--- src/rtl/signal_sequencer.sv ---
`default_nettype none
// ============================================================================
// Module   : signal_sequencer
// Brief    : Walks a ROM of {last, repeat, control} words and holds each
//            control vector for repeat+1 non-stalled cycles. Defining
//            SIG_SEQ_LOOP_EN adds loop_i to restart at the base address.
// Revision : 1.0
// ============================================================================

module signal_sequencer #(
    parameter int  ROM_SIG_WIDTH   = 10,
    parameter int  SIG_ADDRS_WIDTH = 10,
    parameter int  REP_WIDTH       = 3,
    localparam int CTRL_WIDTH      = ROM_SIG_WIDTH - 1 - REP_WIDTH
) (
    input  logic                       clk_i,
    input  logic                       rst_n_i,
    input  logic                       start_i,
    input  logic [SIG_ADDRS_WIDTH-1:0] base_addr_i,
    input  logic                       stall_i,
`ifdef SIG_SEQ_LOOP_EN
    input  logic                       loop_i,
`endif
    output logic [SIG_ADDRS_WIDTH-1:0] addrs_rom_signal_o,
    output logic                       rd_rom_signals_ld_o,
    input  logic [ROM_SIG_WIDTH-1:0]   rom_signals_data_i,
    output logic [CTRL_WIDTH-1:0]      signals_o,
    output logic                       sig_valid_o,
    output logic                       busy_o,
    output logic                       done_o
);

    typedef enum logic [1:0] {
        S_IDLE  = 2'd0,
        S_FETCH = 2'd1,
        S_RUN   = 2'd2,
        S_DONE  = 2'd3
    } state_t;

    state_t                     r_state;
    logic [SIG_ADDRS_WIDTH-1:0] r_addr;
    logic [REP_WIDTH-1:0]       r_rep_cnt;
    logic                       r_last_q;

    logic                       w_word_last;
    logic [REP_WIDTH-1:0]       w_word_rep;
    logic [CTRL_WIDTH-1:0]      w_word_ctrl;
    logic                       w_rep_zero;
    logic                       w_reload;
    logic                       w_fetch;
    logic [SIG_ADDRS_WIDTH-1:0] w_rd_addr;

    assign w_word_last = rom_signals_data_i[ROM_SIG_WIDTH-1];
    assign w_word_rep  = rom_signals_data_i[ROM_SIG_WIDTH-2 -: REP_WIDTH];
    assign w_word_ctrl = rom_signals_data_i[CTRL_WIDTH-1:0];
    assign w_rep_zero  = (r_rep_cnt == '0);

`ifdef SIG_SEQ_LOOP_EN
    logic [SIG_ADDRS_WIDTH-1:0] r_base;

    // Looping presents the base address combinationally so the reload
    // costs no bubble cycle.
    assign w_reload  = (r_state == S_RUN) && w_rep_zero && r_last_q && loop_i;
    assign w_rd_addr = w_reload ? r_base : r_addr;

    always_ff @(posedge clk_i or negedge rst_n_i) begin
        if (!rst_n_i) begin
            r_base <= '0;
        end else if ((r_state == S_IDLE) && start_i) begin
            r_base <= base_addr_i;
        end
    end
`else
    assign w_reload  = 1'b0;
    assign w_rd_addr = r_addr;
`endif

    assign w_fetch = !stall_i &&
                     ((r_state == S_FETCH) ||
                      ((r_state == S_RUN) && w_rep_zero && (!r_last_q || w_reload)));

    assign rd_rom_signals_ld_o = w_fetch;
    assign addrs_rom_signal_o  = w_rd_addr;

    always_ff @(posedge clk_i or negedge rst_n_i) begin
        if (!rst_n_i) begin
            r_state     <= S_IDLE;
            r_addr      <= '0;
            r_rep_cnt   <= '0;
            r_last_q    <= 1'b0;
            signals_o   <= '0;
            sig_valid_o <= 1'b0;
            busy_o      <= 1'b0;
            done_o      <= 1'b0;
        end else begin
            case (r_state)
                S_IDLE: begin
                    done_o <= 1'b0;
                    if (start_i) begin
                        r_addr  <= base_addr_i;
                        busy_o  <= 1'b1;
                        r_state <= S_FETCH;
                    end
                end
                S_FETCH, S_RUN: begin
                    if (w_fetch) begin
                        signals_o   <= w_word_ctrl;
                        r_rep_cnt   <= w_word_rep;
                        r_last_q    <= w_word_last;
                        sig_valid_o <= 1'b1;
                        r_addr      <= w_rd_addr + SIG_ADDRS_WIDTH'(1);
                        r_state     <= S_RUN;
                    end else if (!stall_i && (r_state == S_RUN)) begin
                        if (!w_rep_zero) begin
                            r_rep_cnt <= r_rep_cnt - REP_WIDTH'(1);
                        end else begin
                            sig_valid_o <= 1'b0;
                            busy_o      <= 1'b0;
                            done_o      <= 1'b1;
                            r_state     <= S_DONE;
                        end
                    end
                end
                S_DONE: begin
                    done_o  <= 1'b0;
                    r_state <= S_IDLE;
                end
                default: r_state <= S_IDLE;
            endcase
        end
    end

endmodule

`default_nettype wire

--- config.mk ---
export PLATFORM = asap7
export DESIGN_NAME = signal_sequencer
export DESIGN_NICKNAME = d
export VERILOG_FILES = /design/src/rtl/signal_sequencer.sv
export SDC_FILE = /design/constraint.sdc
export NUM_CORES = 1
export LEC_CHECK = 0
export ABC_AREA = 1
export BUFFER_PORTS_ARGS = -buffer_cell BUFx2_ASAP7_75t_R
export CAP_MARGIN = 20
export CORE_MARGIN = 1
export CORE_UTILIZATION = 54
export CORNER = BC
export CTS_CLUSTER_DIAMETER = 5
export DETAILED_ROUTE_END_ITERATION = 8
export GPL_TIMING_DRIVEN = 0
export PLACE_DENSITY_LB_ADDON = 0.25
export SYNTH_ARGS = -nofsm -noshare
export SYNTH_HDL_FRONTEND = slang
export SYNTH_SLANG_ARGS = --single-unit
--- constraint.sdc ---
# times in ps, capacitances in fF
create_clock -name clk_i -period 220 [get_ports clk_i]
set_clock_uncertainty 15 [all_clocks]
set_input_delay 0 -clock clk_i [delete_from_list [all_inputs] [get_ports clk_i]]
set_output_delay 0 -clock clk_i [all_outputs]
set_load 2 [all_outputs]
==> flow_summary_export.csv, run 1 <==
group,metric,value,unit
yosys,ys_seq_area_share,41.3,%
finish,nets,349,
pwr,p_sw_share,43.3,%
sta,worst_pin_slew,81.4,ps
drt,drtIter0Drc,59,
placement,placed_cell_area,28.5,µm²
setup_path,reg2regPathDepth,9,
yosys,yosys.area.top_type,"DFFASRHQNx1",
status,outcome,"finished, final reports clean",
pwr,power_frac_seq,27.5,%
setup_path,worstPathArrival,223,ps
clock_network,clk_pin_slew,31,ps
sta,setup_viol,0,
pwr,clockPowerShare,7.9,%
drt,wl_m3,290,µm
drt,ant_nets,0,
setup_path,end_kind,"flip-flop",
pwr,power.density,36900,nW/µm²
finish,drive_above_1_share,49.1,%
sta,clock.fmax,4690,MHz
yosys,synthDominantCellAreaShare,41.3,%
clock_network,numClockSinks,25,
floorplanning,ios,44,
drt,avgRoutedWirePerCell,1.46,µm
setup_path,r2r_setup_slack,7,ps
worst_hold_path,hp-class,"in -> reg",
floorplanning,fp.dieH,8.52,µm
pwr,leakage,0.0176,µW
finish,fin_cells,370,
drt,dr.pass1.iters,2,
clock_network,root_buffer,"BUFx2",
setup_path,cp.required,229,ps
finish,antenna_cells,0,
drt,wl_m2,171,µm
yosys,syn-mean-instance-area,0.133,µm²
clock_network,ctsHtreeMaxLevel,1,
placement,numPlacedInstances,286,
worst_hold_path,min-delay-start,"base_addr_i[9]",
setup_path,path_class,"reg -> reg",
placement,port_buffers,43,
yosys,synth_warnings,1,
setup_path,reg2reg_to,"addrs_rom_signal_o[8]",
clock_network,clk_path_buf_depth,2,
grt,grt_overflow,0,
grt,grt_usage,9.78,%
clock_network,cts_buffers,3,
grt,grt_max_degree,26,
drt,via_count,2094,
pwr,p_int,729,µW
sta,relSlewSlack,74.6,%
floorplanning,die_area,72.6,µm²
finish,final_area,34.9,µm²
clock_network,clk_latency,37,ps
setup_path,crit_fanout,10,
drt,top_layer_used,"M5",
floorplanning,fp-row-count,23,
pwr,total_power,1290,µW
floorplanning,initial_core_util,57.1,%
clock_network,cts_tree,"done",
sta,hold_violations,0,
pwr,p_comb_share,64.6,%
setup_path,cp-start-kind,"flip-flop",
pwr,p_switching,556,µW
yosys,synth.distinct_cells,20,
yosys,synth.area.top_cells,"DFFASRHQNx1, NAND2x1, OAI21x1",
worst_hold_path,hold-path-endpoint,"addrs_rom_signal_o[9]",
grt,grt_pass1_wl,873,µm
sta,period_needed,213,ps
drt,route.m4.wl,44,µm
yosys,synth-seq-cells,25,
drt,vias_per_cell,5.66,
placement,dp_hpwl,323,µm
flow_run,maxCapViolations,0,
yosys,synth.cell_area,23.0,µm²
worst_hold_path,min_path_cells,6,
finish,layout_common_cells,"BUFx2, INVx1, DFFASRHQNx1, TIEHIx1, NAND2x1",
placement,routabilityCongestion,0.515,
floorplanning,die_width,8.52,µm
grt,grt_pass1_vias,2040,
sta,tns,0,ps
setup_path,r2r-start,"r_state[0]",
floorplanning,core_area,40.2,µm²
sta,rsz0062_at_grt,"true",
finish,post-route-util,86.6,%
sta,slew_violations,0,
drt,wirelength,539,µm
sta,fin_crit_sh,96.9,%
drt,drc,0,
pwr,max-vdd-ir-drop,0.0137,V
finish,syn_to_final_growth,51.8,%
finish,layout_commonest_cell,"BUFx2",
clock_network,cts.repair.resized,0,
yosys,syn-instance-count,173,
==> stage by stage <==
stage / setup WS [ps] / hold WS [ps]
after CTS: 1.75 / 0.191
after detailed placement: -2.59 / -1.49
after global placement: -1.99 / -0.971
after floorplan: 14.1 / -31.9
after global routing: -0.134 / 0.338
final: 6.82 / 0.788
==> state kept, by name, summed over array words and instances (netlist names) <==
register / cells
signals_o: 6
r_last_q: 1
sig_valid_o: 1
addrs_rom_signal_o: 10
busy_o: 1
done_o: 1
r_rep_cnt: 3
r_state: 2
==> timing repair <==
item,in CTS,in global routing
endpoints found under the setup margin,8,5
hold buffers,73,1
hold endpoints to repair,49,2
setup buffers,4,2
==> worst max path at each step <==
stage	startpoint	to	slack, ps	depth (start not counted)
3_5_place_dp	r_state[0]	signals_o[5]	-3	6
5_1_grt	r_state[1]	addrs_rom_signal_o[1]	-0.1	8
2_1_floorplan	r_state[0]	signals_o[0]	14	6
3_3_place_gp	r_state[0]	signals_o[5]	-2	6
4_1_cts	r_state[1]	addrs_rom_signal_o[1]	2	8
6_report	r_state[0]	addrs_rom_signal_o[8]	7	9
==> layout make-up <==
| class | instances | area, µm² |
|---|---|---|
| Tie cell | 25 | 1.09 |
| Timing Repair Buffer | 123 | 9.05 |
| Multi-Input combinational cell | 112 | 11.6 |
| Tap cell | 46 | 1.34 |
| Buffer | 5 | 0.481 |
| Sequential cell | 25 | 9.48 |
| Inverter | 30 | 1.37 |
| Clock buffer | 4 | 0.452 |
| Fill cell | 163 | 5.38 |
==> metal layers <==
metal  vias up  global-route usage, %
M1         829                      -
M2        1090                   19.2
M3         136                   21.5
M7           -                      0
M5           0                   4.65
M4          39                   2.25
M6           0                      0
==> power groups by stage <==
| stage | logic, µW | registers (µW) | clock network [µW] |
|---|---|---|---|
| 3_3_place_gp | 701 | 362 | 0 |
| 3_5_place_dp | 706 | 364 | 0 |
| 6_report | 831 | 353 | 102 |
| 2_1_floorplan | 579 | 358 | 0 |
| 5_1_grt | 866 | 358 | 106 |
| 4_1_cts | 812 | 352 | 101 |
==> cell usage after synthesis <==
cell type     n
AND2x2        1
AND3x1       16
AO21x1       10
AO21x2        7
AOI21x1      10
BUFx2         1
BUFx3         3
BUFx6f        1
DFFASRHQNx1  25
INVx1        26
INVx2         4
NAND2x1      24
NAND2x2       3
NAND3x1       3
NOR2x1        9
NOR3x1        1
OA21x2        7
OAI21x1      16
TIEHIx1       1
XOR2x2        5
==> critical path, stage by stage (launching register included) <==
cell         delay (ps)
DFFASRHQNx1          47
BUFx3                19
BUFx3                14
AND3x1               21
INVx1                14
OAI21x1               7
BUFx3                24
OAI21x1              11
BUFx2                16
OAI21x1               9
==> logic make-up after synthesis <==
logic type,synth area share (%)
compound gates,23.2
flops,41.3
buf+inv,8.06
other cells,0.190
xor+xnor,3.49
simple gates,23.7
(Power assumes the default switching activity.)
==> run 2: changes to the inputs <==
--- a/config.mk
+++ b/config.mk
@@ -9,8 +9,9 @@
 export BUFFER_PORTS_ARGS = -buffer_cell BUFx2_ASAP7_75t_R
 export CAP_MARGIN = 20
 export CORE_MARGIN = 1
-export CORE_UTILIZATION = 54
+export CORE_UTILIZATION = 56
 export CORNER = BC
+export CTS_BUF_LIST = BUFx8_ASAP7_75t_R
 export CTS_CLUSTER_DIAMETER = 5
 export DETAILED_ROUTE_END_ITERATION = 8
 export GPL_TIMING_DRIVEN = 0
==> run 2 against run 1 <==
  * Via count about the same
  * Global-route usage increased by 0.19 points
  * Final area decreased by 0.13%
  * Register-to-register slack about the same
  * Count of clock-buffer cells in the layout decreased by 1
  * First-iteration DRC count decreased by 59%
  * Sequential cell count unchanged
  * Largest power group unchanged
  * Combinational power increased by 0.6%
  * Highest routed layer unchanged
  * Utilization increased by 1.4 points
  * Cell count decreased by 1.1%
  * Critical path depth decreased by 2
==> flow_summary_export.csv, run 2 (same netlist as run 1, synthesis figures left out) <==
group,metric,value,unit
status,outcome,"finished, final reports clean",
sta,slew_violations,0,
floorplanning,initial_core_util,58.0,%
finish,multi_input_area,11.6,µm²
pwr,max-vdd-ir-drop,0.0131,V
clock_network,clk_path_buf_depth,2,
worst_hold_path,min_path_cells,5,
worst_hold_path,hp-class,"in -> reg",
drt,wirelength,545,µm
clock_network,root_buffer,"BUFx8",
setup_path,r2r_setup_slack,6,ps
floorplanning,fp.dieH,8.40,µm
drt,vias_per_cell,5.72,
grt,grt_max_degree,26,
setup_path,cp.required,227,ps
drt,dr.pass1.iters,2,
setup_path,end_kind,"flip-flop",
sta,setup_viol,0,
sta,fin_crit_sh,97.4,%
finish,fillers,182,
sta,whs,1.42,ps
finish,layout_commonest_cell,"BUFx2",
clock_network,clk_latency,36,ps
finish,nets,345,
floorplanning,die_width,8.40,µm
clock_network,cts_buffers,3,
finish,seqCellArea,9.48,µm²
setup_path,worstPathArrival,221,ps
clock_network,numClockSinks,25,
grt,grt_usage,9.97,%
finish,syn_to_final_growth,51.6,%
flow_run,maxCapViolations,0,
setup_path,reg2regPathDepth,7,
drt,wl_m3,298,µm
worst_hold_path,min-delay-start,"stall_i",
sta,clock.fmax,4670,MHz
drt,route.m4.wl,55,µm
setup_path,path_class,"reg -> reg",
placement,port_buffers,43,
worst_hold_path,hold-path-endpoint,"r_last_q",
floorplanning,ios,44,
finish,antenna_cells,0,
drt,drc,0,
placement,numPlacedInstances,286,
sta,tns,0,ps
drt,avgRoutedWirePerCell,1.49,µm
clock_network,ctsHtreeMaxLevel,1,
pwr,power.density,37600,nW/µm²
floorplanning,fp-row-count,23,
finish,fin_cells,366,
pwr,leakage,0.0178,µW
finish,drive_above_1_share,48.8,%
sta,rsz0062_at_grt,"false",
sta,period_needed,214,ps
grt,grt_pass1_vias,2020,
drt,wl_m2,171,µm
placement,routabilityCongestion,0.500,
finish,post-route-util,88.0,%
floorplanning,die_area,70.6,µm²
drt,via_count,2092,
sta,worst_pin_slew,82.2,ps
drt,drtIter0Drc,24,
clock_network,cts_tree,"done",
grt,grt_overflow,0,
setup_path,reg2reg_to,"done_o",
setup_path,r2r-start,"r_state[1]",
drt,top_layer_used,"M5",
grt,grt_pass1_wl,892,µm
placement,dp_hpwl,311,µm
finish,largest_register_ffs,10,
sta,relSlewSlack,74.3,%
setup_path,crit_fanout,10,
floorplanning,core_area,39.6,µm²
drt,ant_nets,0,
sta,hold_violations,0,
clock_network,clk_pin_slew,15,ps
finish,layout_common_cells,"BUFx2, INVx1, DFFASRHQNx1, TIEHIx1, NAND2x1",
setup_path,cp-start-kind,"flip-flop",
run 2: area by class of cell:
cell class | count | share of cell area [%]
tap | 46 | 3.85
sequential | 25 | 27.2
inverter | 30 | 3.94
buffer | 5 | 1.38
clock inverter | 1 | 0.168
clock buffer | 3 | 1.51
timing repair buffer | 119 | 25.3
multi-input combinational | 112 | 33.5
tie | 25 | 3.14
run 2: worst max-delay path by stage:
stage	start	to	slack (ps)	cells past startpoint
6_report	r_state[1]	done_o	6	7
5_1_grt	r_state[1]	done_o	2	7
4_1_cts	addrs_rom_signal_o[0]	addrs_rom_signal_o[5]	3	7
3_5_place_dp	r_state[0]	signals_o[1]	-0.9	6
3_3_place_gp	r_state[0]	signals_o[3]	-2	6
2_1_floorplan	r_state[0]	signals_o[0]	14	6
run 2: metrics by stage:
step	area, µm²	worst slack (ps)	power [µW]
3_3_place_gp	28.5	-2.22	1060
6_report	34.8	5.81	1310
2_1_floorplan	24.0	14.1	937
3_5_place_dp	28.5	-0.899	1070
4_1_cts	34.4	2.82	1270
5_1_grt	34.8	1.83	1360
run 2: power by group:
part	internal, µW	switching, µW
logic	393	443
registers	289	66.0
clock network	63.6	56.5
run 2: routing by layer:
metal  vias to the layer above  global-route usage (%)
M1                         821                       -
M2                        1116                    20.5
M3                         131                    22.0
M4                          24                    3.12
M5                           0                    2.84
M6                           0                       0
M7                           -                       0
run 2: repair_timing:
item / in CTS / in global routing
resized for setup: 0 / 1
endpoints found under the hold margin: 48 / 0
hold buffers: 70 / 0
setup buffers: 2 / 4
setup endpoints to repair: 8 / 7
run 2: worst max-delay path, cell delays in order, from the launching register on:
cell         delay [ps]
DFFASRHQNx1          51
BUFx3                20
NAND2x2              18
NAND2x1              20
BUFx3                29
NAND2x1              16
AO21x1               15
AND2x2               14
==> run 3: changes to the inputs <==
--- a/config.mk
+++ b/config.mk
@@ -8,8 +8,10 @@
 export ABC_AREA = 1
 export BUFFER_PORTS_ARGS = -buffer_cell BUFx2_ASAP7_75t_R
 export CAP_MARGIN = 20
+export CELL_PAD_IN_SITES_DETAIL_PLACEMENT = 1
+export CELL_PAD_IN_SITES_GLOBAL_PLACEMENT = 2
 export CORE_MARGIN = 1
-export CORE_UTILIZATION = 56
+export CORE_UTILIZATION = 38
 export CORNER = BC
 export CTS_BUF_LIST = BUFx8_ASAP7_75t_R
 export CTS_CLUSTER_DIAMETER = 5
==> constraint.sdc (replaced) <==
# times in ps, capacitances in fF
create_clock -name clk_i -period 270 [get_ports clk_i]
set_clock_uncertainty 15 [all_clocks]
set_input_delay 0 -clock clk_i [delete_from_list [all_inputs] [get_ports clk_i]]
set_output_delay 0 -clock clk_i [all_outputs]
set_load 2 [all_outputs]
==> run 3 against run 2 <==
  * Hold slack gained 3.0 ps
  * Combinational power shrank 19%
  * Critical path type unchanged
  * Critical endpoint is now r_rep_cnt[1]
  * Register-to-register slack gained 29 ps
  * Global-route usage shrank 2.6 points
  * Critical path depth grew 1
==> flow_summary_export.csv, run 3 (same netlist as run 1, synthesis figures left out) <==
group,metric,value,unit
status,outcome,"finished, final reports clean",
clock_network,clk_pin_slew,13,ps
pwr,p_int,613,µW
drt,vias_per_cell,5.39,
finish,syn_to_final_growth,52.3,%
sta,slew_violations,0,
clock_network,cts_buffers,3,
sta,setup_viol,0,
pwr,p_comb_share,63.2,%
setup_path,cp_top_family,"simple AND/OR/NAND/NOR gates",
sta,hold_violations,0,
drt,wirelength,541,µm
drt,ant_nets,0,
floorplanning,die_area,95.5,µm²
grt,grt_pass1_vias,2102,
setup_path,critPathSlowestCell,"DFFASRHQNx1",
clock_network,post-cts-setup-buffers,0,
setup_path,r2r-start,"r_state[0]",
finish,layout_commonest_cell,"BUFx2",
pwr,leakage,0.0175,µW
clock_network,root_buffer,"BUFx8",
placement,routabilityCongestion,0.512,
grt,grt_overflow,0,
placement,port_buffers,43,
pwr,p_sw_share,42.4,%
grt,grt_max_degree,26,
clock_network,ctsHtreeMaxLevel,1,
pwr,p_switching,451,µW
finish,fillers,486,
setup_path,reg2regPathDepth,8,
setup_path,cp_cell_sequence,"INVx2 -> NAND2x2 -> OAI21x1 -> NAND2x2 -> NOR2x1 -> BUFx2 -> AOI21x1 -> BUFx2",
clock_network,numClockSinks,25,
floorplanning,ios,44,
sta,relSlewSlack,73.3,%
grt,grt_usage,7.39,%
finish,post-route-util,59.9,%
drt,dr.pass1.iters,2,
setup_path,cp-start-kind,"flip-flop",
pwr,power_frac_seq,27.6,%
setup_path,r2r_setup_slack,34,ps
finish,largest_register_ffs,10,
floorplanning,die_width,9.77,µm
finish,drive_above_1_share,48.3,%
sta,worst_pin_slew,85.5,ps
setup_path,crit_fanout,10,
grt,grt_pass1_wl,923,µm
placement,dp_hpwl,354,µm
clock_network,clk_path_buf_depth,2,
finish,antenna_cells,0,
setup_path,cp.required,278,ps
drt,drc,0,
finish,nets,346,
floorplanning,fp-row-count,28,
clock_network,clk_latency,35,ps
floorplanning,core_area,58.4,µm²
clock_network,cts.repair.resized,0,
flow_run,maxCapViolations,0,
sta,rsz0062_at_grt,"false",
pwr,power.density,30400,nW/µm²
setup_path,reg2reg_to,"r_rep_cnt[1]",
drt,drtIter0Drc,23,
sta,fin_crit_sh,87.2,%
setup_path,critPathBufInv,3,
setup_path,worstPathArrival,244,ps
pwr,clockPowerShare,9.1,%
drt,via_count,2032,
sta,clock.fmax,4250,MHz
sta,tns,0,ps
sta,period_needed,236,ps
pwr,max-vdd-ir-drop,0.00551,V
setup_path,slowest_delay,61,ps
drt,avgRoutedWirePerCell,1.44,µm
clock_network,cts_tree,"done",
worst_hold_path,hp-class,"in -> async",
finish,layout_common_cells,"BUFx2, INVx1, DFFASRHQNx1, TIEHIx1, NAND2x1",
setup_path,end_kind,"flip-flop",
floorplanning,fp.dieH,9.77,µm
floorplanning,initial_core_util,39.3,%
setup_path,path_class,"reg -> reg",
[run 3: how the worst max path moves through the flow]
stage                           from                   to  slack [ps]  cells after the start
final                     r_state[0]         r_rep_cnt[1]          34                      8
after global routing      r_state[0]         r_rep_cnt[1]          25                      8
after CTS                 r_state[0]  rd_rom_signals_ld_o          34                      6
after detailed placement  r_state[0]         signals_o[0]          45                      6
after global placement    r_state[0]         signals_o[2]          45                      6
after floorplan           r_state[0]         signals_o[0]          64                      6
[run 3: power groups by stage]
stage	sequential (µW)	combinational (µW)	clock, µW
final	294	673	97.0
after global routing	298	708	101
after CTS	295	673	97.8
after detailed placement	298	578	0
after global placement	296	575	0
after floorplan	292	472	0
[run 3: routing by layer]
layer / wire (µm) / global-route usage, %
M7: 0 / 0
M6: 0 / 0
M5: 20 / 2.49
M4: 35 / 2.30
M3: 281 / 15.9
M2: 203 / 15.2
[run 3: stage by stage]
stage | power (µW) | setup WS (ps) | instance area [µm²] | cells | hold WS, ps
after detailed placement | 875 | 45.4 | 28.8 | 296 | -0.522
after CTS | 1070 | 34.3 | 35.0 | 377 | 5.11
after global placement | 871 | 44.7 | 28.8 | 296 | -0.991
final | 1060 | 34.5 | 35.0 | 377 | 4.43
after floorplan | 763 | 64.1 | 24.0 | 197 | -31.9
after global routing | 1110 | 24.8 | 35.0 | 377 | 6.13
[run 3: what timing repair did]
item                                    CTS  global route
hold buffers                             77             0
endpoints found under the hold margin    48             0
endpoints found under the setup margin    0             0
[run 3: worst register-to-register path, stage delays in order (launching register included)]
cell         delay (ps)
DFFASRHQNx1          61
INVx2                12
NAND2x2              19
OAI21x1              35
NAND2x2              31
NOR2x1               13
BUFx2                16
AOI21x1               8
BUFx2                13
[run 3: cell type report]
class	count	area (µm²)	share of cell area (%)
tap	56	1.63	4.67
tie	25	1.09	3.13
clock inverter	1	0.0437	0.125
inverter	30	1.37	3.92
timing repair buffer	120	8.75	25.0
sequential	25	9.48	27.1
buffer	5	0.481	1.38
multi-input combinational	112	11.6	33.2
clock buffer	3	0.525	1.50
